**config.mk**
```make
export PLATFORM = asap7
export DESIGN_NAME = arbitro_rr_n
export DESIGN_NICKNAME = d
export VERILOG_FILES = /design/src/rtl/arbitro_pkg.sv /design/src/rtl/arbitro_rr_sel.sv /design/src/rtl/arbitro_rr_n.sv
export SDC_FILE = /design/constraint.sdc
export NUM_CORES = 1
export LEC_CHECK = 0
export BUFFER_PORTS_ARGS = -buffer_cell BUFx2_ASAP7_75t_R
export CORE_AREA = 1.5 1.5 5.6 5.8
export CORNER = TC
export CTS_BUF_LIST = BUFx4_ASAP7_75t_R
export DETAILED_ROUTE_END_ITERATION = 7
export DIE_AREA = 0 0 7.1 7.3
export GPL_TIMING_DRIVEN = 1
export PLACE_DENSITY_LB_ADDON = 0.3
export SLEW_MARGIN = 20
export SYNTH_ARGS = -nofsm -noshare
export SYNTH_HDL_FRONTEND = slang
export SYNTH_SLANG_ARGS = --single-unit
export TNS_END_PERCENT = 5
```
**constraint.sdc**
```tcl
# times in ps, capacitances in fF
create_clock -name clk -period 265 [get_ports clk]
set_input_delay 0 -clock clk [delete_from_list [all_inputs] [get_ports clk]]
set_output_delay 0 -clock clk [all_outputs]
set_load 3 [all_outputs]
```
**src/rtl/arbitro_pkg.sv**
```systemverilog
// arbitro_pkg: shared state encodings and sizing helpers for the round-robin distributor.
package arbitro_pkg;

    typedef enum logic {ST_IDLE = 1'b0, ST_XFER = 1'b1} state_t;

    localparam int MAX_CH = 16;

    function automatic int clog2_ch(input int n);
        int w;
        w = 1;
        for (int i = 1; i < 6; i++)
            if ((1 << i) < n) w = i + 1;
        return w;
    endfunction

endpackage

```
**src/rtl/arbitro_rr_sel.sv**
```systemverilog
// arbitro_rr_sel: combinational rotate-priority search from ptr over channels not almost-full.
module arbitro_rr_sel #(
    parameter int NUM_CH  = 4,
    parameter int SKIP_EN = 1,
    parameter int PTR_W   = 2
) (
    input  logic [PTR_W-1:0]  ptr,
    input  logic [NUM_CH-1:0] almost_full,
    output logic [PTR_W-1:0]  sel,
    output logic              ok
);

    logic [PTR_W-1:0] idx;

    always_comb begin
        idx = '0;
        sel = ptr;
        ok  = !almost_full[ptr];
        if (SKIP_EN != 0) begin
            ok = 1'b0;
            // descending scan so the channel closest to ptr is the last one written
            for (int k = NUM_CH - 1; k >= 0; k--) begin
                idx = PTR_W'((int'(ptr) + k) % NUM_CH);
                if (!almost_full[idx]) begin
                    sel = idx;
                    ok  = 1'b1;
                end
            end
        end
    end

endmodule

```
**src/rtl/arbitro_rr_n.sv**
```systemverilog
// arbitro_rr_n: round-robin distributor from one upstream FIFO to NUM_CH downstream FIFOs.
// Define ARB_COUNT_EN to add saturating per-channel push counters on push_count.
module arbitro_rr_n
    import arbitro_pkg::*;
#(
    parameter int NUM_CH  = 4,
    parameter int DATA_W  = 6,
    parameter int SKIP_EN = 1
`ifdef ARB_COUNT_EN
    ,
    parameter int CNT_W   = 8
`endif
) (
    input  logic                    clk,
    input  logic                    reset,
    input  logic                    empty,
    input  logic [DATA_W-1:0]       data_in,
    input  logic [NUM_CH-1:0]       almost_full,
    output logic                    pop,
    output logic [NUM_CH-1:0]       push,
    output logic [DATA_W-1:0]       data_out
`ifdef ARB_COUNT_EN
    ,
    output logic [NUM_CH*CNT_W-1:0] push_count
`endif
);

    localparam int PTR_W = clog2_ch(NUM_CH);

    logic [PTR_W-1:0] ptr;
    logic [PTR_W-1:0] sel;
    logic [PTR_W-1:0] sel_q;
    logic             ok;
    logic             pend;
    state_t           st;

    arbitro_rr_sel #(
        .NUM_CH (NUM_CH),
        .SKIP_EN(SKIP_EN),
        .PTR_W  (PTR_W)
    ) u_sel (
        .ptr        (ptr),
        .almost_full(almost_full),
        .sel        (sel),
        .ok         (ok)
    );

    assign pend     = st == ST_XFER;
    assign pop      = !reset && !empty && ok;
    // the word popped last cycle is on data_in now, so push and data go out together
    assign push     = (pend && !reset) ? NUM_CH'(1) << sel_q : '0;
    assign data_out = (pend && !reset) ? data_in : '0;

    always_ff @(posedge clk) begin
        if (reset) begin
            st    <= ST_IDLE;
            ptr   <= '0;
            sel_q <= '0;
        end else begin
            st <= pop ? ST_XFER : ST_IDLE;
            if (pop) begin
                sel_q <= sel;
                ptr   <= (int'(sel) == NUM_CH - 1) ? '0 : sel + 1'b1;
            end
        end
    end

`ifdef ARB_COUNT_EN
    for (genvar c = 0; c < NUM_CH; c++) begin : g_cnt
        logic [CNT_W-1:0] cnt;
        always_ff @(posedge clk) begin
            if (reset) cnt <= '0;
            else if (push[c] && !(&cnt)) cnt <= cnt + 1'b1;
        end
        assign push_count[c*CNT_W +: CNT_W] = cnt;
    end
`endif

endmodule
```
**asap7_excerpts/config.mk**
```make
# Some lines of asap7/config.mk
# A value set with ?= is a default, which the design's own settings replace.
export DONT_USE_CELLS          = *x1p*_ASAP7* *xp*_ASAP7*
export DONT_USE_CELLS          += SDF* ICG*
export PLACE_DENSITY ?= 0.60
export MIN_ROUTING_LAYER       ?= M2
export MIN_CLK_ROUTING_LAYER   ?= M4
export MAX_ROUTING_LAYER       ?= M7
```
**asap7_excerpts/tech.lef**
```lef
# Some lines of asap7/lef/asap7_tech_1x_201209.lef
LAYER M2
  TYPE ROUTING ;
  DIRECTION HORIZONTAL ;
  WIDTH 0.018 ;
  PITCH 0.045 0.036 ;
END M2
LAYER M3
  TYPE ROUTING ;
  DIRECTION VERTICAL ;
  PITCH 0.036 ;
  WIDTH 0.018 ;
END M3
LAYER M4
  TYPE ROUTING ;
  DIRECTION HORIZONTAL ;
  PITCH 0.048 ;
  WIDTH 0.024 ;
END M4
LAYER M5
  TYPE ROUTING ;
  DIRECTION VERTICAL ;
  PITCH 0.048 ;
  WIDTH 0.024 ;
END M5
LAYER M6
  TYPE ROUTING ;
  DIRECTION HORIZONTAL ;
  PITCH 0.064 ;
  WIDTH 0.032 ;
END M6
LAYER M7
  TYPE ROUTING ;
  DIRECTION VERTICAL ;
  PITCH 0.064 ;
  WIDTH 0.032 ;
  TYPE ROUTING ;
  DIRECTION VERTICAL ;
END M7
# Some lines of asap7/lef/asap7sc7p5t_28_R_1x_220121a.lef
SITE asap7sc7p5t
  CLASS CORE ;
  SIZE 0.054 BY 0.270 ;
END asap7sc7p5t
```
**asap7_excerpts/setRC.tcl**
```tcl
# Some lines of asap7/setRC.tcl
# Resistance in kohm and capacitance in fF, per um of wire. Final timing uses extracted values instead.
set_layer_rc -layer M2 -resistance 4.62311E-02 -capacitance 1.84542E-01
set_layer_rc -layer M3 -resistance 3.63251E-02 -capacitance 1.53955E-01
set_layer_rc -layer M4 -resistance 2.03083E-02 -capacitance 1.89434E-01
set_layer_rc -layer M5 -resistance 1.93005E-02 -capacitance 1.71593E-01
set_layer_rc -layer M6 -resistance 1.18619E-02 -capacitance 1.76146E-01
set_layer_rc -layer M7 -resistance 1.25311E-02 -capacitance 1.47030E-01
set_wire_rc -signal -resistance 3.23151E-02 -capacitance 1.73323E-01
set_wire_rc -clock -resistance 5.13971E-02 -capacitance 1.44549E-01
```
**asap7_excerpts/cells.lib**
```liberty
/* An excerpt, not the whole library; the values are those that the flow read. Cells: for some kinds
   of gate, the type with the most total area after synthesis of run 1. It also covers part of the
   worst setup path after layout of run 1. Delay tables are given for some arcs of that path, cut to
   the rows and columns near its slews and loads. Where several tables fit an arc's edges, the
   slowest sets its delay; tables that set no delay on this path are left out. All files have the
   units and conditions of the first. Other cells, attributes and tables are omitted. */
/* asap7/lib/NLDM/asap7sc7p5t_AO_RVT_TT_nldm_211120.lib.gz */
library (asap7sc7p5t_AO_RVT_TT_nldm_211120) {
  delay_model : table_lookup;
  capacitive_load_unit (1,ff);
  leakage_power_unit : "1pW";
  time_unit : "1ps";
  voltage_unit : "1V";
  nom_temperature : 25;
  nom_voltage : 0.7;
  operating_conditions (PVT_0P7V_25C) {
    process : 1;
    temperature : 25;
    voltage : 0.7;
  }
  lu_table_template (delay_template_7x7_x1) {
    variable_1 : input_net_transition;
    variable_2 : total_output_net_capacitance;
  }
  cell (AO222x2_ASAP7_75t_R) {
    area : 0.17496;
    pin (Y) {
      direction : output;
      function : "(A1 * A2) + (B1 * B2) + (C1 * C2)";
      timing () {
        related_pin : "B1";
        timing_sense : positive_unate;
        timing_type : combinational;
        when : "(A1 * !A2 * B2 * C1 * !C2)";
        cell_fall (delay_template_7x7_x1) {
          index_1 ("5, 10, 20");
          index_2 ("1.44, 2.88");
          values ( \
            "41.4102, 45.8219", \
            "42.6379, 47.0322", \
            "44.9632, 49.3384" \
          );
        }
      }
    }
    pin (A1) {
      direction : input;
      capacitance : 0.547959;
    }
    pin (A2) {
      direction : input;
      capacitance : 0.514666;
    }
    pin (B1) {
      direction : input;
      capacitance : 0.544398;
    }
    pin (B2) {
      direction : input;
      capacitance : 0.499046;
    }
    pin (C1) {
      direction : input;
      capacitance : 0.589144;
    }
    pin (C2) {
      direction : input;
      capacitance : 0.545787;
    }
  }
  cell (AO22x1_ASAP7_75t_R) {
    area : 0.13122;
    leakage_power () {
      value : 109.675;
    }
    pin (Y) {
      direction : output;
      function : "(A1 * A2) + (B1 * B2)";
      timing () {
        related_pin : "A1";
        timing_sense : positive_unate;
        timing_type : combinational;
        when : "(A2 * !B1 * B2)";
        cell_fall (delay_template_7x7_x1) {
          index_1 ("10, 20, 40");
          index_2 ("0.72, 1.44, 2.88");
          values ( \
            "26.6004, 29.9114, 35.4936", \
            "29.2917, 32.5972, 38.181", \
            "34.2114, 37.5139, 43.1625" \
          );
        }
      }
    }
    pin (A1) {
      direction : input;
      capacitance : 0.373286;
    }
    pin (A2) {
      direction : input;
      capacitance : 0.408576;
    }
    pin (B1) {
      direction : input;
      capacitance : 0.396932;
    }
    pin (B2) {
      direction : input;
      capacitance : 0.423442;
    }
  }
}
/* asap7/lib/NLDM/asap7sc7p5t_INVBUF_RVT_TT_nldm_220122.lib.gz */
library (asap7sc7p5t_INVBUF_RVT_TT_nldm_211120) {
  lu_table_template (delay_template_7x7_x1) {
    variable_1 : input_net_transition;
    variable_2 : total_output_net_capacitance;
  }
  cell (INVx3_ASAP7_75t_R) {
    area : 0.0729;
    pin (Y) {
      direction : output;
      function : "!A";
      timing () {
        related_pin : "A";
        timing_sense : negative_unate;
        timing_type : combinational;
        cell_fall (delay_template_7x7_x1) {
          index_1 ("40, 80");
          index_2 ("1.44, 2.88");
          values ( \
            "10.9016, 14.5221", \
            "14.0775, 19.1248" \
          );
        }
      }
    }
    pin (A) {
      direction : input;
      capacitance : 1.76686;
    }
  }
}
/* asap7/lib/NLDM/asap7sc7p5t_OA_RVT_TT_nldm_211120.lib.gz */
library (asap7sc7p5t_OA_RVT_TT_nldm_211120) {
  lu_table_template (delay_template_7x7_x1) {
    variable_1 : input_net_transition;
    variable_2 : total_output_net_capacitance;
  }
  cell (OA21x2_ASAP7_75t_R) {
    area : 0.10206;
    pin (Y) {
      direction : output;
      function : "(A1 * B) + (A2 * B)";
      timing () {
        related_pin : "A1";
        timing_sense : positive_unate;
        timing_type : combinational;
        cell_rise (delay_template_7x7_x1) {
          index_1 ("20, 40");
          index_2 ("1.44, 2.88");
          values ( \
            "25.8528, 29.4723", \
            "31.4207, 35.1185" \
          );
        }
      }
    }
    pin (A1) {
      direction : input;
      capacitance : 0.554684;
    }
    pin (A2) {
      direction : input;
      capacitance : 0.584891;
    }
    pin (B) {
      direction : input;
      capacitance : 0.572654;
    }
  }
}
/* asap7/lib/NLDM/asap7sc7p5t_SEQ_RVT_TT_nldm_220123.lib */
library (asap7sc7p5t_SEQ_RVT_TT_nldm_220123) {
  lu_table_template (delay_template_7x7) {
    variable_1 : input_net_transition;
    variable_2 : total_output_net_capacitance;
  }
  cell (DFFHQNx1_ASAP7_75t_R) {
    area : 0.2916;
    leakage_power () {
      value : 229.737;
    }
    pin (QN) {
      direction : output;
      function : "IQN";
      timing () {
        related_pin : "CLK";
        timing_sense : non_unate;
        timing_type : rising_edge;
        cell_rise (delay_template_7x7) {
          index_1 ("10, 20, 40");
          index_2 ("2.88, 5.76");
          values ( \
            "61.4278, 74.7336", \
            "64.6866, 77.9935", \
            "70.0953, 83.3979" \
          );
        }
      }
    }
    pin (CLK) {
      direction : input;
      capacitance : 0.474736;
    }
    pin (D) {
      direction : input;
      capacitance : 0.558822;
    }
    ff (IQN,IQNN) {
      clocked_on : "CLK";
      next_state : "!D";
    }
  }
}
/* asap7/lib/NLDM/asap7sc7p5t_SIMPLE_RVT_TT_nldm_211120.lib.gz */
library (asap7sc7p5t_SIMPLE_RVT_TT_nldm_211120) {
  lu_table_template (delay_template_7x7_x1) {
    variable_1 : input_net_transition;
    variable_2 : total_output_net_capacitance;
  }
  cell (AND2x2_ASAP7_75t_R) {
    area : 0.08748;
    leakage_power () {
      value : 149.786;
    }
    pin (Y) {
      direction : output;
      function : "(A * B)";
    }
    pin (A) {
      direction : input;
      capacitance : 0.483326;
    }
    pin (B) {
      direction : input;
      capacitance : 0.526322;
    }
  }
  cell (NOR2x1_ASAP7_75t_R) {
    area : 0.08748;
    pin (Y) {
      direction : output;
      function : "(!A * !B)";
      timing () {
        related_pin : "B";
        timing_sense : negative_unate;
        timing_type : combinational;
        cell_rise (delay_template_7x7_x1) {
          index_1 ("20, 40");
          index_2 ("1.44, 2.88, 5.76");
          values ( \
            "15.8252, 21.623, 32.8967", \
            "20.4139, 27.8606, 39.4473" \
          );
        }
      }
    }
    pin (A) {
      direction : input;
      capacitance : 1.00136;
    }
    pin (B) {
      direction : input;
      capacitance : 1.01718;
    }
  }
}
```
* The excerpt's cells in the synthesized netlist of run 1
Cells by type:
- DFFHQNx1 | count 5, total area 1.458 sq um
- AND2x2 | count 7, total area 0.612 sq um
- AO22x1 | count 3, total area 0.394 sq um
- NOR2x1 | count 3, total area 0.262 sq um
- AO222x2 | count 1, total area 0.175 sq um
- INVx3 | count 2, total area 0.146 sq um
- OA21x2 | count 1, total area 0.102 sq um
- types not in the excerpt (17) | count 28, total area 2.829 sq um
- total | count 50, total area 5.978 sq um

* Slew, load and delay along the final worst setup path of run 1
Loads are pin plus wire capacitance. Wire resistance can move a delay away from a plain table lookup.
Launch: kind register to register, launch clock arrival 44.7 ps
Arc by arc:
- DFFHQNx1 | pins CLK -> QN, transitions rise -> rise, input wire delay 0.0 ps, input transition 11.3 ps, fanout 5, output load 4.77 fF, cell delay 70.4 ps, arrival at the output 115.2 ps
- INVx3 | pins A -> Y, transitions rise -> fall, input wire delay 0.3 ps, input transition 54.8 ps, fanout 4, output load 2.66 fF, cell delay 15.5 ps, arrival at the output 131.0 ps
- AO22x1 | pins A1 -> Y, transitions fall -> fall, input wire delay 0.1 ps, input transition 17.6 ps, fanout 1, output load 0.58 fF, cell delay 28.0 ps, arrival at the output 159.1 ps
- AO222x2 | pins B1 -> Y, transitions fall -> fall, input wire delay 0.0 ps, input transition 10.2 ps, fanout 2, output load 2.61 fF, cell delay 46.2 ps, arrival at the output 205.3 ps
- NOR2x1 | pins B -> Y, transitions fall -> rise, input wire delay 0.1 ps, input transition 20.1 ps, fanout 2, output load 1.50 fF, cell delay 16.0 ps, arrival at the output 221.5 ps
- OA21x2 | pins A1 -> Y, transitions rise -> rise, input wire delay 0.1 ps, input transition 21.2 ps, fanout 1, output load 0.67 fF, cell delay 24.2 ps, arrival at the output 245.9 ps
End of the path: data arrival time 245.9 ps, data required time 298.9 ps, slack 53.0 ps

==> out/metrics.yaml, run 1 <==
outcome: "complete, no violations"
clk_path_buf_depth: 2
required_ps: 299
grt_pass1_wl_um: 217
syn_avg_cell_area_um2: 0.120
gp_congestion: 0.490
ys_types: 24
grt_max_degree: 10
start_util: 0.364
ys.flop_type: "DFFHQNx1"
num_rows: 15
fp.dieH_um: 7.30
insertion_delay_ps: 45
grt.total_usage: 0.0345
worst_hold_path_type: "in -> reg"
slew_headroom: 0.829
fillerInstances: 105
wl_per_cell_um: 1.21
worst-setup-path-type: "reg -> reg"
synthesis.nets: 63
clk_pin_slew_ps: 11
synth_most_common_cell: "AND2x2"
yosysWarnings: 1
synth_top_area_share: 0.244
vias: 505
whs_ps: 10.9
period_minus_slack_ps: 212
cp-start-kind: "flop"
tightest_slew_ps: 54.8
synth_area_leaders: "DFFHQNx1 24%, AND2x2 10%, AND3x1 7.3%"
fin_crit_sh: 0.800
nNetsFinal: 92
cp_slowest_cell: "DFFHQNx1"
crit_chain: "INVx3 -> AO22x1 -> AO222x2 -> NOR2x1 -> OA21x2"
clock_sinks: 5
port-buffer-count: 23
path_buf_inv: 1
yosysTopAreaCell: "DFFHQNx1"
syn2layout_area_growth_pct: 50.5
path_max_fanout: 5
worstPathArrival_ps: 246
ys_seq_area_frac: 0.244
n_antenna_cell: 0
finalSetupViolations: 0
p_per_area_nw_per_um2: 10100
vias_per_cell: 4.68
synthTopCellsByCount: "7 x AND2x2, 5 x AND3x1, 5 x DFFHQNx1, 5 x INVx1"
postCtsSetupBuffers: 0
drive_above_1_share: 0.628
fmax_mhz: 4720
rsz0062_at_grt: "no"
cts-buffers-inserted: 3
slew_viol_final: 0
grt_overflow: 0
root_buffer: "BUFx4"
hold_viol: 0
syn_inst: 50
core_area_um2: 16.4
maxCapViolations: 0
syn-cell-area_um2: 5.98
grt_pass1_vias: 513
tritoncts: "built"
ys_seq_elements: 5
critical_path.max_stage_delay_ps: 70
synth_async_sr_flop_share: 0
ios: 24
drc: 0
dp_hpwl_um: 114
die_area_um2: 51.8
firstDrtPassIters: 2
die_w_um: 7.10
h-tree-depth: 1
critPathTopFamily: "compound AO/OA/AOI/OAI gates"
drt-initial-drc-count: 7
setup_tns_ps: 0
leakagePower_nw: 7.63
ir_drop_uv: 3110
fin_skew_ps: 0.970
endpoint_kind: "flop"
finalWirelength_um: 131
drt.antenna.violating_nets: 0
-- cell families (layout without fill, tap and decap cells) --
kind of cell | count (synthesis) | in the layout | share of synthesized area
AOI/OAI and AO/OA | 12 | 12 | 0.293
xor gates and xnor gates | 1 | 1 | 0.0293
buffers and inverters | 10 | 38 | 0.0976
DFF | 5 | 5 | 0.244
and+or+nand+nor | 22 | 22 | 0.337
-- worst register-to-register path, delay by kind of cell, from the launching register on --
| family | cells | stage delay [ps] |
|---|---|---|
| and+or+nand+nor | 1 | 16 |
| buffers and inverters | 1 | 16 |
| AOI/OAI and AO/OA | 3 | 99 |
| DFF | 1 | 70 |
-- path summary, 6_finish.rpt --
| kind | from | to | slack, ps | cells after the start |
|---|---|---|---|---|
| setup reg to reg | ptr[1] | sel_q[0] | 53 | 5 |
| setup / recovery | ptr[1] | sel_q[0] | 53 | 5 |
| hold reg to reg | ptr[0] | ptr[0] | 66 | 1 |
| hold / removal | reset | ptr[0] | 11 | 4 |
-- metal layers --
| metal | GRT usage | wire, um | up-vias |
|---|---|---|---|
| M2 | 0.0709 | 54 | 232 |
| M1 | - | - | 224 |
| M3 | 0.0593 | 53 | 36 |
| M6 | 0 | 0 | 0 |
| M4 | 0.0260 | 12 | 13 |
| M7 | 0 | 0 | - |
| M5 | 0.0144 | 11 | 0 |
-- sequential cells by signal (all words and copies together), names as in the netlist --
signal  cells
ptr         2
pend        1
sel_q       2
-- through the flow --
step                      area [um2]  instances   util  power [mW]  setup slack [ps]
after floorplan                 5.98         50      -      0.0479              56.4
after global placement          8.37        101  0.510      0.0543              51.9
after detailed placement        8.37        101  0.510      0.0544              49.3
after CTS                       9.00        108  0.548      0.0912              52.4
after global routing            9.00        108  0.548      0.0935              45.5
final                           9.00        108  0.548      0.0905              53.0
-- power by group --
part / internal [mW] / switching, mW
Combinational: 0.0134 / 0.0126
Sequential: 0.0256 / 0.00287
Clock: 0.0267 / 0.00929
Total: 0.0657 / 0.0247
-- area by class of cell --
type	count	area [um2]	area share
flip-flops and latches	5	1.46	0.162
multi-input cells	35	3.94	0.438
inverters	8	0.423	0.0470
repair buffers	26	1.90	0.211
clock buffers	4	0.408	0.0454
well taps	30	0.875	0.0972
-- placed cells by master, fill, tap and decap left out, types with 2 or more instances in the layout --
cell type	instances
OAI21x1	2
BUFx2	26
BUFx4	4
AO22x1	3
INVx1	5
DFFHQNx1	5
NAND2x1	2
OR2x2	2
AND2x2	7
INVx3	2
AND3x1	5
NOR2x1	3
-- repair_timing --
item	CTS	global route
hold buffers	3	0
resized for setup	0	0
hold endpoints to repair	2	0
No activity file was read; power rests on OpenSTA's default activity.
==> inputs of run 2 (changes only) <==
==> constraint.sdc (replaced) <==
# times in ps, capacitances in fF
create_clock -name clk -period 175 [get_ports clk]
set_input_delay 0 -clock clk [delete_from_list [all_inputs] [get_ports clk]]
set_output_delay 0 -clock clk [all_outputs]
set_load 3 [all_outputs]
==> run 2 against run 1 <==
Effect of this change:
- the flow now finishes with violations (negative setup slack)
- hold slack worse by 0.20 ps
- clock skew is 0.11 ps lower
- sequential cell count stayed put
- critical path depth is 1 higher
- register-to-register slack worse by 85 ps
- utilization is 4.5 points higher
- first-iteration DRC count is 43% lower
- largest power group unchanged
==> out/metrics.yaml, run 2 (synthesis gave the netlist of run 1 again) <==
grt_overflow: 0  # unchanged
rrSetupSlack_ps: -32  # was 53 ps
firstDrtPassIters: 2  # unchanged
layout_common_cells: "17 x BUFx2, 7 x AND2x2, 7 x BUFx3"  # was 26 x BUFx2, 7 x AND2x2, 5 x AND3x1, 5 x INVx1, 5 x DFFHQNx1
crit_end: "ptr[0]"  # was sel_q[0]
fp.dieH_um: 7.30  # unchanged
critical_path.max_stage_delay_ps: 69  # was 70 ps
stdcell_count: 111  # was 108
power_frac_seq: 0.300  # was 0.315
clk_path_buf_depth: 2  # unchanged
crit_path_start: "ptr[1]"  # unchanged
r2r_start: "ptr[1]"  # unchanged
tritoncts: "built"  # unchanged
drt.antenna.violating_nets: 0  # unchanged
crit_chain: "INVx3 -> AO22x1 -> AO222x2 -> NOR2x1 -> BUFx3 -> AOI211x1"  # was INVx3 -> AO22x1 -> AO222x2 -> NOR2x1 -> OA21x2
h-tree-depth: 1  # unchanged
finalSetupViolations: 14  # was 0
insertion_delay_ps: 45  # about the same
required_ps: 212  # was 299 ps
clkPwrFrac: 0.383  # was 0.398
fmax_mhz: 4830  # was 4720 MHz
leakagePower_nw: 9.54  # was 7.63 nW
endpoint_kind: "flop"  # unchanged
root_buffer: "BUFx4"  # unchanged
drc: 0  # unchanged
rsz0062_at_grt: "yes"  # was no
fin_skew_ps: 0.859  # was 0.970 ps
worstRegToRegCells: 6  # was 5
n_antenna_cell: 0  # unchanged
grt_max_degree: 10  # unchanged
maxCapViolations: 0  # unchanged
finalWirelength_um: 143  # was 131 um
cp_slowest_cell: "DFFHQNx1"  # unchanged
num_rows: 15  # unchanged
p_sw_mw: 0.0397  # was 0.0247 mW
worstPathArrival_ps: 245  # was 246 ps
postLayoutCellArea_um2: 9.74  # was 9.00 um2
fin_crit_sh: 1.18  # was 0.800
wl_per_cell_um: 1.29  # was 1.21 um
fin_util: 0.594  # was 0.548
port-buffer-count: 23  # unchanged
vias_per_cell: 4.79  # was 4.68
ios: 24  # unchanged
syn2layout_area_growth_pct: 62.9  # was 50.5%
drive_above_1_share: 0.654  # was 0.628
path_max_fanout: 5  # unchanged
clock_sinks: 5  # unchanged
grt_pass1_vias: 556  # was 513
core_area_um2: 16.4  # unchanged
p_per_area_nw_per_um2: 14800  # was 10100 nW/um2
outcome: "finished, violations left"  # was complete, no violations
r2r_end: "ptr[0]"  # was sel_q[0]
grt.total_usage: 0.0368  # was 0.0345
worst-setup-path-type: "reg -> reg"  # unchanged
vias: 532  # was 505
slew_headroom: 0.839  # was 0.829
worst_hold_path_type: "in -> reg"  # unchanged
mostFrequentLayoutCell: "BUFx2"  # unchanged
start_util: 0.364  # unchanged
power_frac_comb: 0.317  # was 0.287
nNetsFinal: 95  # was 92
dp.cells: 105  # was 101
cts-buffers-inserted: 3  # unchanged
tightest_slew_ps: 51.5  # was 54.8 ps
internal_power_mw: 0.104  # was 0.0657 mW
switching_share: 0.276  # was 0.273
period_minus_slack_ps: 207  # was 212 ps
cp-start-kind: "flop"  # unchanged
ir_drop_uv: 3910  # was 3110 uV
die_w_um: 7.10  # unchanged
drt-initial-drc-count: 4  # was 7
grt_pass1_wl_um: 231  # was 217 um
hold-path-cell-count: 4  # unchanged
p_total_mw: 0.144  # was 0.0905 mW
dpl_cell_area_um2: 8.72  # was 8.37 um2
slew_viol_final: 0  # unchanged
dp_hpwl_um: 122  # was 114 um
violations: "negative setup slack"
clk_pin_slew_ps: 12  # was 11 ps
hold_viol: 0  # unchanged
die_area_um2: 51.8  # unchanged
setup_ws_ps: -32.1  # was 53.0 ps
gp_congestion: 0.488  # was 0.490
==> run 2: cell count changes in the layout (fill, tap and decap cells not counted), sizes merged <==
| cell | delta |
|---|---|
| BUF | +3 |
==> run 2: worst min path at each step <==
| stage | start | end |
|---|---|---|
| final | empty | pend |
| after detailed placement | reset | ptr[0] |
| after global routing | empty | pend |
| after CTS | empty | pend |
| after floorplan | data_in[0] | data_out[0] |
| after global placement | reset | ptr[0] |
==> run 2: layout make-up <==
type / count / area [um2]
fillers: 102 / 6.66
multi-input cells: 35 / 3.99
repair buffers: 29 / 2.58
flip-flops and latches: 5 / 1.46
well taps: 30 / 0.875
inverters: 8 / 0.423
clock buffers: 4 / 0.408
==> run 2: what timing repair did <==
action / CTS / global route
endpoints found under the setup margin: 14 / 14
pin swaps: 6 / 3
gates resized for setup: 10 / 4
endpoints found under the hold margin: 2 / 0
hold buffers: 2 / 0
setup buffers: 0 / 0
==> run 2: power by group through the flow <==
stage                     Combinational [mW]  Clock [mW]  Sequential (mW)
after floorplan                       0.0289           0           0.0435
after global placement                0.0426           0           0.0440
after detailed placement              0.0431           0           0.0440
after CTS                             0.0455      0.0555           0.0433
after global routing                  0.0477      0.0577           0.0434
final                                 0.0457      0.0552           0.0432
==> run 2: worst max-delay path, delay by kind of cell (launching register included) <==
| family | cells | cell delay [ps] |
|---|---|---|
| compound gates | 3 | 83 |
| buf+inv | 2 | 32 |
| flops | 1 | 69 |
| simple gates | 1 | 15 |
==> run 2: through the flow <==
step	setup TNS (ps)	setup WS [ps]	hold WS, ps
after floorplan	-82.9	-33.1	21.5
after global placement	-100	-32.1	26.5
after detailed placement	-107	-34.3	26.7
after CTS	-143	-33.4	11.2
after global routing	-180	-37.2	13.1
final	-123	-32.1	10.7
==> run 2: routing by layer <==
metal	up-vias	GRT usage	wire, um
M1	230	-	-
M2	260	0.0658	56
M6	0	0	0
M3	31	0.0694	61
M5	0	0.0314	13
M4	11	0.0154	11
M7	-	0	0
